**config.mk**
```make
export PLATFORM = asap7
export DESIGN_NAME = uart_transmitter
export DESIGN_NICKNAME = d
export VERILOG_FILES = /design/src/rtl/uart_pkg.sv /design/src/rtl/uart_baud_tick.sv /design/src/rtl/uart_transmitter.sv
export SDC_FILE = /design/constraint.sdc
export NUM_CORES = 1
export LEC_CHECK = 0
export ABC_AREA = 1
export BUFFER_PORTS_ARGS = -buffer_cell BUFx4_ASAP7_75t_R
export CORE_MARGIN = 1.2
export CORE_UTILIZATION = 45
export CORNER = TC
export CTS_BUF_LIST = BUFx8_ASAP7_75t_R BUFx16f_ASAP7_75t_R
export DETAILED_ROUTE_END_ITERATION = 16
export GPL_ROUTABILITY_DRIVEN = 0
export GPL_TIMING_DRIVEN = 0
export PLACE_DENSITY = 0.76
export SLEW_MARGIN = 20
export SYNTH_ARGS = -nofsm -noshare
export SYNTH_HDL_FRONTEND = slang
export SYNTH_HIERARCHICAL = 1
export SYNTH_MINIMUM_KEEP_SIZE = 0
export SYNTH_SLANG_ARGS = --single-unit
```
**constraint.sdc**
```tcl
# times in ps, capacitances in fF
create_clock -name clk -period 1385 [get_ports clk]
set_input_delay 277 -clock clk [delete_from_list [all_inputs] [get_ports clk]]
set_output_delay 277 -clock clk [all_outputs]
set_load 1 [all_outputs]
```
**src/rtl/uart_pkg.sv**
```systemverilog
// Shared definitions for the UART transmitter/receiver pair.
//   uart_state_e : transmitter FSM state encoding (3-bit)
//   DataBits     : data bits per 8N1 frame
//   baud_cnt_max : clocks per bit period, truncated integer division
package uart_pkg;

  typedef enum logic [2:0] {
    StIdle   = 3'd0,
    StRdWait = 3'd1,
    StStart  = 3'd2,
    StData   = 3'd3,
    StStop   = 3'd4
  } uart_state_e;

  localparam int unsigned DataBits = 8;

  function automatic int unsigned baud_cnt_max(input int unsigned clk_freq,
                                               input int unsigned uart_bps);
    return clk_freq / uart_bps;
  endfunction

endpackage

```
**src/rtl/uart_baud_tick.sv**
```systemverilog
// Bit-period timer.
//   clk     : clock
//   rst     : synchronous active-high reset
//   clear   : restart the period from zero (used on every state entry)
//   en      : count enable
//   bit_end : one-cycle pulse in the last clock of each CntMax-clock period
module uart_baud_tick #(
  parameter int unsigned CntMax = 54
) (
  input  logic clk,
  input  logic rst,
  input  logic clear,
  input  logic en,
  output logic bit_end
);

  localparam int unsigned CntW = (CntMax > 1) ? $clog2(CntMax) : 1;
  localparam logic [CntW-1:0] CntLast = CntW'(CntMax - 1);

  logic [CntW-1:0] cnt_q;

  assign bit_end = en && (cnt_q == CntLast);

  always_ff @(posedge clk) begin
    if (rst || clear) begin
      cnt_q <= '0;
    end else if (en) begin
      cnt_q <= bit_end ? '0 : cnt_q + 1'b1;
    end
  end

endmodule

```
**src/rtl/uart_transmitter.sv**
```systemverilog
// Streams FIFO words onto an RS232 line as 8N1 bytes, most significant byte first.
//   clk          : clock (FIFO read clock)
//   rst          : synchronous active-high reset
//   fifo_empty   : read FIFO empty flag, only looked at in idle
//   fifo_rd_data : read data, valid the cycle after fifo_rd_en
//   fifo_rd_en   : one-cycle read request per word
//   tx           : registered serial output, idle high
//   busy         : high from the word fetch until the final stop bit ends
module uart_transmitter
  import uart_pkg::*;
#(
  parameter int unsigned UART_BPS      = 460800,
  parameter int unsigned CLK_FREQ      = 25_000_000,
  parameter int unsigned FIFO_RD_WIDTH = 32,  // must be 8 * FIFO_RD_BYTE
  parameter int unsigned FIFO_RD_BYTE  = 4
) (
  input  logic                     clk,
  input  logic                     rst,
  input  logic                     fifo_empty,
  input  logic [FIFO_RD_WIDTH-1:0] fifo_rd_data,
  output logic                     fifo_rd_en,
  output logic                     tx,
  output logic                     busy
);

  localparam int unsigned BaudCntMax = baud_cnt_max(CLK_FREQ, UART_BPS);
  localparam int unsigned ByteCntW   = (FIFO_RD_BYTE > 1) ? $clog2(FIFO_RD_BYTE) : 1;
  localparam logic [ByteCntW-1:0] LastByte = ByteCntW'(FIFO_RD_BYTE - 1);
  localparam logic [2:0] LastBit = 3'(DataBits - 1);

  uart_state_e state_q, state_d;

  logic [2:0]               bit_cnt_q, bit_cnt_d;
  logic [ByteCntW-1:0]      byte_cnt_q, byte_cnt_d;
  logic [FIFO_RD_WIDTH-1:0] shift_q, shift_d;
  logic                     tx_q, tx_d;
  logic [7:0]               cur_byte;
  logic                     baud_en, baud_clr, bit_end;

  assign baud_en  = (state_q == StStart) || (state_q == StData) || (state_q == StStop);
  // Every state change restarts the bit period from zero.
  assign baud_clr = (state_d != state_q);

  uart_baud_tick #(
    .CntMax (BaudCntMax)
  ) u_baud_tick (
    .clk     (clk),
    .rst     (rst),
    .clear   (baud_clr),
    .en      (baud_en),
    .bit_end (bit_end)
  );

  // State register.
  always_ff @(posedge clk) begin
    if (rst) begin
      state_q <= StIdle;
    end else begin
      state_q <= state_d;
    end
  end

  // Next-state logic.
  always_comb begin
    state_d = state_q;
    case (state_q)
      StIdle:   if (!fifo_empty) state_d = StRdWait;
      StRdWait: state_d = StStart;
      StStart:  if (bit_end) state_d = StData;
      StData:   if (bit_end && (bit_cnt_q == LastBit)) state_d = StStop;
      StStop:   if (bit_end) state_d = (byte_cnt_q == LastByte) ? StIdle : StStart;
      default:  state_d = StIdle;
    endcase
  end

  // Counters and shift register next state.
  always_comb begin
    bit_cnt_d  = bit_cnt_q;
    byte_cnt_d = byte_cnt_q;
    shift_d    = shift_q;
    case (state_q)
      StRdWait: begin
        shift_d    = fifo_rd_data;
        bit_cnt_d  = '0;
        byte_cnt_d = '0;
      end
      // Wraps 7 -> 0 on the last data bit, ready for the next byte.
      StData: if (bit_end) bit_cnt_d = bit_cnt_q + 3'd1;
      StStop: begin
        if (bit_end) begin
          if (byte_cnt_q != LastByte) begin
            byte_cnt_d = byte_cnt_q + ByteCntW'(1);
            shift_d    = shift_q << 8;
          end else begin
            byte_cnt_d = '0;
          end
        end
      end
      default: ;
    endcase
  end

  assign cur_byte = shift_d[FIFO_RD_WIDTH-1 -: 8];

  // Outputs. tx is computed from the upcoming state so the registered line
  // lines up with state_q rather than lagging it by a cycle.
  always_comb begin
    fifo_rd_en = (state_q == StIdle) && !fifo_empty && !rst;
    busy       = (state_q != StIdle);
    case (state_d)
      StStart: tx_d = 1'b0;
      StData:  tx_d = cur_byte[bit_cnt_d];
      default: tx_d = 1'b1;
    endcase
  end

  always_ff @(posedge clk) begin
    if (rst) begin
      bit_cnt_q  <= '0;
      byte_cnt_q <= '0;
      shift_q    <= '0;
      tx_q       <= 1'b1;
    end else begin
      bit_cnt_q  <= bit_cnt_d;
      byte_cnt_q <= byte_cnt_d;
      shift_q    <= shift_d;
      tx_q       <= tx_d;
    end
  end

  assign tx = tx_q;

endmodule

```
# == Word-level counts from Yosys, hierarchy flattened ==
# Cells that the tools add are included.
# totals
out_inout_bits,3
inputBits,35
reg_bits,47
# op_classes
eq_ne,13
mux,18
add_sub_neg,3
magnitude_cmp,1
n_reduce_logical,14
# op_table
cell,count
$mux W32,2
$pmux W32 S2,1
$mux W3,5
$pmux W3 S5,1
$eq A3 B2 Y1 const B,4
$add A6 B1 Y6 const B,1
$eq A3 B3 Y1 const B,2
$eq A6 B6 Y1 const B,1
$mux W2,3
$mux W6,1
$pmux W3 S2,1
$logic_and A1 B1 Y1,4
$lt A3 B4 Y1 const B,1
$ne A2 B2 Y1 const B,2
$pmux W2 S2,1
$add A3 B1 Y3 const B,1
$bmux W1 S3,1
$eq A3 B1 Y1 const B,1
$logic_not A3 Y1,1
$logic_or A1 B1 Y1,3
$ne A3 B3 Y1,1
$reduce_and A3 Y1,1
$reduce_bool A3 Y1,1
$add A2 B1 Y2 const B,1
7 further kinds,8

# == Longest topological paths before layout ==
# Gate-level depths: netlist of the first run.
# depth
depth_word,9
mapped_depth,16
depth_no_buf,14

# == Cells and area by module ==
# Netlist of the first run, hierarchy kept.
# modules_own_cells
mod,area_each_um2,instances,cells_per_inst
uart_transmitter,31.770,1,251
uart_baud_tick,5.293,1,40

# == Least setup slack after synthesis of the first run ==
# OpenSTA, ideal clock, no wires.
# synth_path
path_type,input -> output
from,input rst
to,output fifo_rd_en
n_path_buf,1
stages,2
t_arrival_ps,319.3
slack_ps,788.7
cell_sequence,BUFx2 NOR3x1
# synth_via
elab_chain_cells,2
# synth_rtl
element,line_no,text
"start, declared",uart_transmitter.sv:18,"input logic rst,"
$logic_not A1 Y1,uart_transmitter.sv:108,fifo_rd_en = (state_q == StIdle) && !fifo_empty && !rst;
$logic_and A1 B1 Y1,uart_transmitter.sv:108,
"end, declared",uart_transmitter.sv:21,"output logic fifo_rd_en,"
# Every way passes these cells.

# == Worst setup path in the final report of the first run ==
# Ends and elaborated chain as after synthesis.

==> flow_summary.toml, run 1 <==
[detailed_routing]
drt-m2-wl_um = 273
wl_m3_um = 342
dr_total_vias = 2624
ant_nets = 0
dr_wl_m4_um = 49
routed_wirelength_um = 682
first_iter_violations = 59
firstDrtPassIters = 3
drc = 0
post_drt_wl_per_cell_um = 1.70
routed_via_density = 6.53

[timing]
finalHoldViolCount = 0
timing.fmax_mhz = 1530
setup_viol = 0
worst_slack_ps = 732
tightestPinTransition_ps = 76.0
fin_crit_sh = 0.472
rsz0062_at_grt = "false"
setup_tns_ps = 0
min_period_ps = 653
slew_violations = 0
fin_skew_ps = 4.47
slew_headroom = 0.763

[cts]
cts-root-buf = "BUFx8"
htreeDepth = 2
cts_post_setup_buffers_inserted = 0
clkTransAtPathRegs_ps = 19
cts_resized = 0
cts_tree = "done"
cts_buffers = 5
clock_latency_ps = 51
clock_path_buffers = 2
holdBufCountCts = 0
clkSinkCount = 47

[floorplan]
core_area_um2 = 80.4
initial_core_util = 0.461
die_w_um = 11.5
die_h_um = 11.5
die_area_um2 = 132
ios = 38
rows = 33

[setup_path]
startpoint_type = "primary input"
cp.required_ps = 1108
critPathKind = "primary input to output pin"
endpoint_kind = "output pin"
arrival_ps = 376
crit_path_max_fanout = 5

[min_path]
hold_path.class = "flip-flop to flip-flop"

[yosys]
syn_inst = 291
yosysSeqAreaShare = 0.370
synth_cell_types = 34
ys_warn_count = 33
synth_area_um2 = 37.1
syn_nets = 326
async_reset_ff_frac = 0
ys_ff_latch = 47
synth.avg_cell_area_um2 = 0.127
synth_ff_type = "DFFHQNx1"

[grt]
grt.m4_usage = 0.0230
grt_max_degree = 17
grt_overflow = 0
use_m2 = 0.142
grt.busiest_layer = "M2"
grt_pass1_vias = 2568
track_usage = 0.0654
grt_pass1_wl_mm = 1.16
use_m3 = 0.135

[place]
place_area_um2 = 42.8
place_ws_ps = 732
io_buffers = 37
hpwl_um = 535

[layout]
drive_gt1_frac = 0.345
syn_to_final_growth_pct = 18.5
fin_nets = 370
final_util = 0.547
n_antenna_cell = 0
fillers = 437
finalInstanceArea_um2 = 43.9

[power_and_ir_drop]
vdd_drop_max_mv = 0.605
p_leak_uw = 0.0400
cellPowerDensity_nw_per_um2 = 2050

[job]
cap_viol_max_count = 0

[run_status]
status = "complete, no violations"
[cells in the final DEF, fill, tap and decap left out, drive strengths merged]
cell type and n:
OAI21 19, AO22 1, XNOR2 3, NOR2 34, AO32 24, AOI211 1, AO21 15, AO221 1
XOR2 1, OAI22 7, DFFHQN 47, OA21 15, NAND3 7, OR4 1, AOI21 6, AND2 22
OR2 1, OA211 1, AND3 5, NOR3 3, INV 48, OR3 1, NAND2 15, BUF 58
[cell type report]
type	count	area, um^2	share of cell area
buffer	16	1.44	0.0329
clock buffer	5	0.875	0.0199
clock inverter	3	0.292	0.00664
inverter	45	2.10	0.0478
multi-input combinational	183	19.8	0.451
sequential	47	13.7	0.312
tap	66	1.92	0.0438
timing repair buffer	37	3.78	0.0860
[kinds of logic (layout without fill, tap and decap cells)]
kind of cell	count (synthesis)	after routing	synth area share
AOI/OAI and AO/OA	90	90	0.274
xor gates and xnor gates	4	4	0.0177
and+or+nand+nor	89	89	0.243
buffers and inverters	61	106	0.0956
DFF	47	47	0.370
[synthesized netlist by cell type (3+ instances only)]
cell type | count | area [um^2]
BUFx2 | 11 | 0.802
NOR3x1 | 3 | 0.481
OA21x2 | 15 | 1.53
BUFx3 | 3 | 0.262
INVx1 | 39 | 1.71
NOR2x1 | 32 | 2.80
AO32x1 | 24 | 2.80
AO21x1 | 15 | 1.31
OAI22x1 | 7 | 1.02
AND2x2 | 22 | 1.92
NAND2x2 | 4 | 0.583
INVx2 | 4 | 0.233
NAND3x1 | 6 | 0.962
OAI21x1 | 19 | 2.22
AOI21x1 | 6 | 0.700
NAND2x1 | 11 | 0.962
DFFHQNx1 | 47 | 13.7
AND3x1 | 5 | 0.437
[state kept, by name (all words and copies together), names as in the netlist]
| name | count |
|---|---|
| shift_q | 32 |
| u_baud_tick/cnt_q | 6 |
| bit_cnt_q | 3 |
| state_q | 3 |
| byte_cnt_q | 2 |
| tx | 1 |
[metrics by stage]
| stage | total power [uW] | std cells | hold WS, ps |
|---|---|---|---|
| 3_5_place_dp | 63.0 | 394 | 71.3 |
| 6_report | 90.2 | 402 | 72.3 |
| 3_3_place_gp | 62.9 | 394 | 70.5 |
| 5_1_grt | 92.4 | 402 | 76.1 |
| 4_1_cts | 90.5 | 402 | 72.1 |
| 2_1_floorplan | 58.4 | 291 | 68.6 |
[worst max-delay path, cell delays in order]
cell	delay (ps)
BUFx4	21
BUFx2	29
NOR3x1	19
BUFx4	29
[worst paths after layout]
| check | from | to | slack [ps] | depth (start not counted) |
|---|---|---|---|---|
| max | rst | fifo_rd_en | 732 | 4 |
| min | byte_cnt_q[1] | byte_cnt_q[1] | 72 | 2 |
| max reg2reg | state_q[0] | tx | 875 | 16 |
| min reg2reg | byte_cnt_q[1] | byte_cnt_q[1] | 72 | 2 |
[where the power goes]
part	leakage (uW)	total, uW	switching [uW]	internal (uW)
Sequential	0.0104	44.3	1.27	43.1
Combinational	0.0281	17.0	8.27	8.75
Clock	0.00155	28.8	15.2	13.7
Total	0.0400	90.2	24.7	65.5
[metal layers]
| layer | vias up | share of wire |
|---|---|---|
| M6 | 0 | 0 |
| M2 | 1407 | 0.40 |
| M3 | 128 | 0.50 |
| M1 | 1065 | - |
| M7 | - | 0 |
| M5 | 0 | 0.025 |
| M4 | 24 | 0.072 |
(Power assumes the default switching activity.)
==> run 2: changes to the inputs <==
--- a/config.mk
+++ b/config.mk
@@ -14,7 +14,7 @@
 export DETAILED_ROUTE_END_ITERATION = 16
 export GPL_ROUTABILITY_DRIVEN = 0
 export GPL_TIMING_DRIVEN = 0
-export PLACE_DENSITY = 0.76
+export PLACE_DENSITY = 0.79
 export SLEW_MARGIN = 20
 export SYNTH_ARGS = -nofsm -noshare
 export SYNTH_HDL_FRONTEND = slang
==> constraint.sdc (replaced) <==
# times in ps, capacitances in fF
create_clock -name clk -period 530 [get_ports clk]
set_input_delay 106 -clock clk [delete_from_list [all_inputs] [get_ports clk]]
set_output_delay 106 -clock clk [all_outputs]
set_load 1 [all_outputs]
==> run 2 against run 1 <==
Net effect:
- sequential share of layout area unchanged
- count of clock-buffer cells in the layout unchanged
- combinational power rose to 2.6 times the previous value
- via count down 0.99%
- largest power group unchanged
- highest routed layer unchanged
- wire length up 0.88%
- first-iteration DRC count down 73%
- critical path type is now flip-flop to flip-flop
- sequential power rose to 2.6 times the previous value
- critical endpoint is now tx
- largest cell class unchanged
- die area unchanged
==> flow_summary.toml, run 2 (synthesized netlist as in run 1, its figures left out) <==
[grt]
track_usage = 0.0664
grt_overflow = 0
grt_pass1_vias = 2592
grt_pass1_wl_mm = 1.18
grt_max_degree = 17

[setup_path]
crit_slowest_cell = "DFFHQNx1"
critPathKind = "flip-flop to flip-flop"
r2r_cells = 16
startpoint_type = "flip-flop"
rrSetupSlack_ps = 22
critPathBufInv = 3
critical_path.top_delay_family = "simple AND/OR/NAND/NOR gates"
reg2reg_from = "state_q[0]"
rr_endpoint = "tx"
cp.required_ps = 567
endpoint_kind = "flip-flop"
arrival_ps = 545
critPathMostFrequentCell = "OAI21x1"
max_stage_delay_ps = 78
crit_path_max_fanout = 10
path_cells = "NAND2x2, NOR2x2, BUFx2, AO21x1, NAND2x1, NOR2x1, OAI21x1, INVx2, NAND2x2, NAND2x2, BUFx12f, NOR2x1, OAI21x1, AOI21x1, OAI21x1, OAI21x1"

[cts]
cts-root-buf = "BUFx8"
cts_post_setup_buffers_inserted = 0
htreeDepth = 2
clkTransAtPathRegs_ps = 20
clkSinkCount = 47
holdBufCountCts = 0
cts_resized = 0
cts_buffers = 5
cts_tree = "done"
clock_path_buffers = 2
clock_latency_ps = 50

[floorplan]
ios = 38
die_w_um = 11.5
die_h_um = 11.5
die_area_um2 = 132
initial_core_util = 0.461
rows = 33
core_area_um2 = 80.4

[timing]
slew_headroom = 0.751
min_period_ps = 508
fin_crit_sh = 0.958
slew_violations = 0
hold_ws_ps = 72.0
fin_skew_ps = 3.22
rsz0062_at_grt = "false"
setup_viol = 0
timing.fmax_mhz = 1970
finalHoldViolCount = 0
setup_tns_ps = 0
tightestPinTransition_ps = 79.7

[min_path]
hold_path_startpoint = "byte_cnt_q[1]"
hold_path_end = "byte_cnt_q[1]"
hold_path.class = "flip-flop to flip-flop"
min_path_cells = 2

[layout]
fin_nets = 370
n_antenna_cell = 0
final_common_cell = "DFFHQNx1"
top_register = "shift_q"
largest_reg_flops = 32
syn_to_final_growth_pct = 18.5
top_regs = "shift_q (32), u_baud_tick/cnt_q (6)"
drive_gt1_frac = 0.345
fillers = 406
mostFrequentLayoutCells = "DFFHQNx1, INVx1, BUFx4"

[detailed_routing]
dr_wl_m4_um = 46
post_drt_wl_per_cell_um = 1.71
routed_wirelength_um = 688
first_iter_violations = 16
dr_total_vias = 2598
drc = 0
wl_m3_um = 361
routed_via_density = 6.46
firstDrtPassIters = 2
ant_nets = 0
drt-m2-wl_um = 263

[power_and_ir_drop]
cellPowerDensity_nw_per_um2 = 5370
p_leak_uw = 0.0400
vdd_drop_max_mv = 1.75

[place]
hpwl_um = 544
io_buffers = 37

[run_status]
status = "complete, no violations"

[job]
cap_viol_max_count = 0
run 2: changes by cell type in the layout (fill, tap and decap cells not counted):
cell   change
INVx2      +1
INVx6      +1
INVx5      -1
INVx3      -1
run 2: area by class of cell:
class / count / area, um^2 / area share
Timing Repair Buffer: 37 / 3.78 / 0.0860
Buffer: 16 / 1.44 / 0.0329
Sequential cell: 47 / 13.7 / 0.312
Clock inverter: 3 / 0.292 / 0.00664
Inverter: 45 / 2.10 / 0.0478
Clock buffer: 5 / 0.875 / 0.0199
Tap cell: 66 / 1.92 / 0.0438
Multi-Input combinational cell: 183 / 19.8 / 0.451
run 2: power breakdown:
| part | leakage, uW | switching [uW] | total, uW | internal [uW] |
|---|---|---|---|---|
| clock network | 0.00155 | 39.8 | 75.5 | 35.6 |
| logic | 0.0281 | 21.7 | 44.6 | 22.9 |
| registers | 0.0104 | 3.33 | 116 | 112 |
run 2: per-stage QoR:
| step | util | setup WS [ps] | total power [uW] | cell area, um^2 | cells |
|---|---|---|---|---|---|
| 5_1_grt | 0.547 | 0.109 | 241 | 43.9 | 402 |
| 3_5_place_dp | 0.532 | 26.0 | 165 | 42.8 | 394 |
| 6_report | 0.547 | 22.3 | 236 | 43.9 | 402 |
| 3_3_place_gp | 0.532 | 27.7 | 164 | 42.8 | 394 |
| 2_1_floorplan | - | 71.2 | 152 | 37.1 | 291 |
| 4_1_cts | 0.547 | 26.9 | 236 | 43.9 | 402 |
run 2: metal layers:
layer,vias up,share of wire,global-route usage
M7,-,0,0
M6,0,0,0
M5,0,0.026,0.0145
M4,24,0.067,0.0212
M3,113,0.52,0.145
M2,1397,0.38,0.138
M1,1064,-,-
run 2: worst max path at each step:
stage               start  endpoint  cells after the start
6_report       state_q[0]        tx                     16
5_1_grt        state_q[0]        tx                     16
4_1_cts        state_q[0]        tx                     16
3_5_place_dp   state_q[0]        tx                     16
3_3_place_gp   state_q[0]        tx                     16
2_1_floorplan  state_q[0]        tx                     16
run 2: worst register-to-register path, stage by stage, from the launching register on:
cell and delay, ps:
DFFHQNx1 78, NAND2x2 27, NOR2x2 25, BUFx2 40, AO21x1 45, NAND2x1 31, NOR2x1 34, OAI21x1 22
INVx2 23, NAND2x2 43, NAND2x2 28, BUFx12f 28, NOR2x1 18, OAI21x1 12, AOI21x1 16, OAI21x1 13
OAI21x1 13
==> run 3: changes to the inputs <==
--- a/config.mk
+++ b/config.mk
@@ -18,6 +18,4 @@
 export SLEW_MARGIN = 20
 export SYNTH_ARGS = -nofsm -noshare
 export SYNTH_HDL_FRONTEND = slang
-export SYNTH_HIERARCHICAL = 1
-export SYNTH_MINIMUM_KEEP_SIZE = 0
 export SYNTH_SLANG_ARGS = --single-unit
==> run 3 against run 2 <==
Net effect:
- utilization up 1.0 points
- clock power down 4.2%
- register-to-register slack better by 170 ps
- final cell count up 5.5%
- combinational power down 2%
- non-clock buffer count down 2
- hold slack worse by 13 ps
- via count up 7.8%
- maximum frequency up 37%
- total power down 2.1%
- first-iteration DRC count rose to 3.5 times the previous value
- synthesized area up 5.6%
- largest power group unchanged
==> flow_summary.toml, run 3 <==
[run_status]
status = "complete, no violations"

[timing]
slew_violations = 0
slew_headroom = 0.702
finalHoldViolCount = 0
rsz0062_at_grt = "false"
min_period_ps = 369
setup_tns_ps = 0
tightestPinTransition_ps = 95.5
setup_viol = 0
fin_skew_ps = 2.50
timing.fmax_mhz = 2710
fin_crit_sh = 0.697

[setup_path]
path_cells = "BUFx2, INVx1, BUFx2, AND2x2, BUFx4"
reg2reg_from = "u_baud_tick.cnt_q[3]"
crit_end = "fifo_rd_en"
endpoint_kind = "output pin"
max_stage_delay_ps = 42
critPathLaunch = "rst"
rr_endpoint = "tx"
startpoint_type = "primary input"
critPathBufInv = 4
critPathMostFrequentCell = "BUFx2"
cp.required_ps = 424
crit_path_max_fanout = 10
arrival_ps = 263
rrSetupSlack_ps = 190
critical_path.top_delay_family = "buffers and inverters"
critPathKind = "primary input to output pin"
r2r_cells = 11
crit_slowest_cell = "BUFx2"
cp.depth = 5

[floorplan]
die_area_um2 = 137
rows = 33
core_area_um2 = 82.3
initial_core_util = 0.476
ios = 38
die_h_um = 11.7
die_w_um = 11.7

[yosys]
syn_nets = 349
ys_warn_count = 1
synthTopCellsByCount = "INVx1, DFFHQNx1, AND2x2, OAI21x1, NOR2x1"
synth.avg_cell_area_um2 = 0.125
synth_area_um2 = 39.1
ys_ff_latch = 47
yosysSeqAreaShare = 0.350
yosysTopAreaCell = "DFFHQNx1"
synth_top_area_share = 0.350
synth_most_common_cell = "INVx1"
synth_cell_types = 34
async_reset_ff_frac = 0
synth_area_leaders = "DFFHQNx1, AND2x2, OAI21x1"
synth_ff_type = "DFFHQNx1"
syn_inst = 314

[layout]
fin_nets = 392
top_register = "shift_q"
top_regs = "shift_q (32), u_baud_tick.cnt_q (6)"
final_common_cell = "INVx1"
syn_to_final_growth_pct = 17.1
n_antenna_cell = 0
finalInstanceArea_um2 = 45.8
drive_gt1_frac = 0.344
mostFrequentLayoutCells = "INVx1, DFFHQNx1, AND2x2"
largest_reg_flops = 32

[grt]
grt_pass1_wl_mm = 1.21
use_m2 = 0.144
grt_max_degree = 16
use_m3 = 0.137
grt.m4_usage = 0.0246
grt_overflow = 0
grt.busiest_layer = "M2"
grt_pass1_vias = 2684
track_usage = 0.0661

[detailed_routing]
first_iter_violations = 56
firstDrtPassIters = 4
routed_wirelength_um = 725
drc = 0
post_drt_wl_per_cell_um = 1.71
ant_nets = 0
dr_total_vias = 2801
routed_via_density = 6.61

[cts]
cts_resized = 0
holdBufCountCts = 0
cts_tree = "done"
clkTransAtPathRegs_ps = 18
cts_post_setup_buffers_inserted = 0
clkSinkCount = 47
clock_latency_ps = 49
clock_path_buffers = 2
cts-root-buf = "BUFx8"
cts_buffers = 5
htreeDepth = 2

[power_and_ir_drop]
comb_power_share = 0.188
p_int_uw = 170
switching_share = 0.265
power.switching_uw = 61.3
vdd_drop_max_mv = 1.99
pwr-share-seq = 0.499
cellPowerDensity_nw_per_um2 = 5040
pwr-share-clk = 0.313
p_leak_uw = 0.0430

[place]
place_area_um2 = 44.7
io_buffers = 36
hpwl_um = 564

[job]
cap_viol_max_count = 0

[min_path]
hold_path.class = "flip-flop to flip-flop"
[run 3: logic make-up after synthesis]
kind of cell	after synthesis	share of synthesized area
buffers and inverters	73	0.0999
and+or+nand+nor	87	0.209
AOI/OAI and AO/OA	104	0.328
DFF	47	0.350
xor gates and xnor gates	3	0.0123
[run 3: worst min-delay path by stage]
stage	start	end	slack, ps	cells after the start
CTS	byte_cnt_q[1]	byte_cnt_q[1]	60	1
global placement	byte_cnt_q[1]	byte_cnt_q[1]	59	1
finish	byte_cnt_q[1]	byte_cnt_q[1]	59	1
detailed placement	byte_cnt_q[1]	byte_cnt_q[1]	60	1
global route	byte_cnt_q[1]	byte_cnt_q[1]	61	1
floorplan	byte_cnt_q[1]	byte_cnt_q[1]	57	1
[run 3: layout make-up]
class                   count  area [um^2]
plain buffers              15         1.24
clock buffers               5        0.875
clock inverters             3        0.233
fillers                   434         36.4
inverters                  58         2.67
multi-input cells         194         21.5
flip-flops and latches     47         13.7
well taps                  66         1.92
repair buffers             36         3.67
[run 3: metrics by stage]
stage	worst slack, ps	hold WS (ps)	power, uW	cells	util
2_1_floorplan	200	57.2	151	314	-
3_3_place_gp	158	58.8	162	416	0.544
3_5_place_dp	160	59.8	163	416	0.544
4_1_cts	159	59.8	232	424	0.557
5_1_grt	153	61.3	237	424	0.557
6_report	161	59.0	231	424	0.557
[run 3: power by group through the flow]
stage	registers, uW	logic (uW)	clock network [uW]
2_1_floorplan	119	32.0	0
3_3_place_gp	119	43.2	0
3_5_place_dp	119	43.5	0
4_1_cts	115	43.6	72.9
5_1_grt	115	45.6	75.8
6_report	115	43.5	72.3
[run 3: metal layers]
| layer | routed length [um] | up-vias |
|---|---|---|
| M4 | 65 | 21 |
| M3 | 354 | 137 |
| M5 | 20 | 0 |
| M1 | - | 1143 |
| M7 | 0 | - |
| M6 | 0 | 0 |
| M2 | 284 | 1500 |
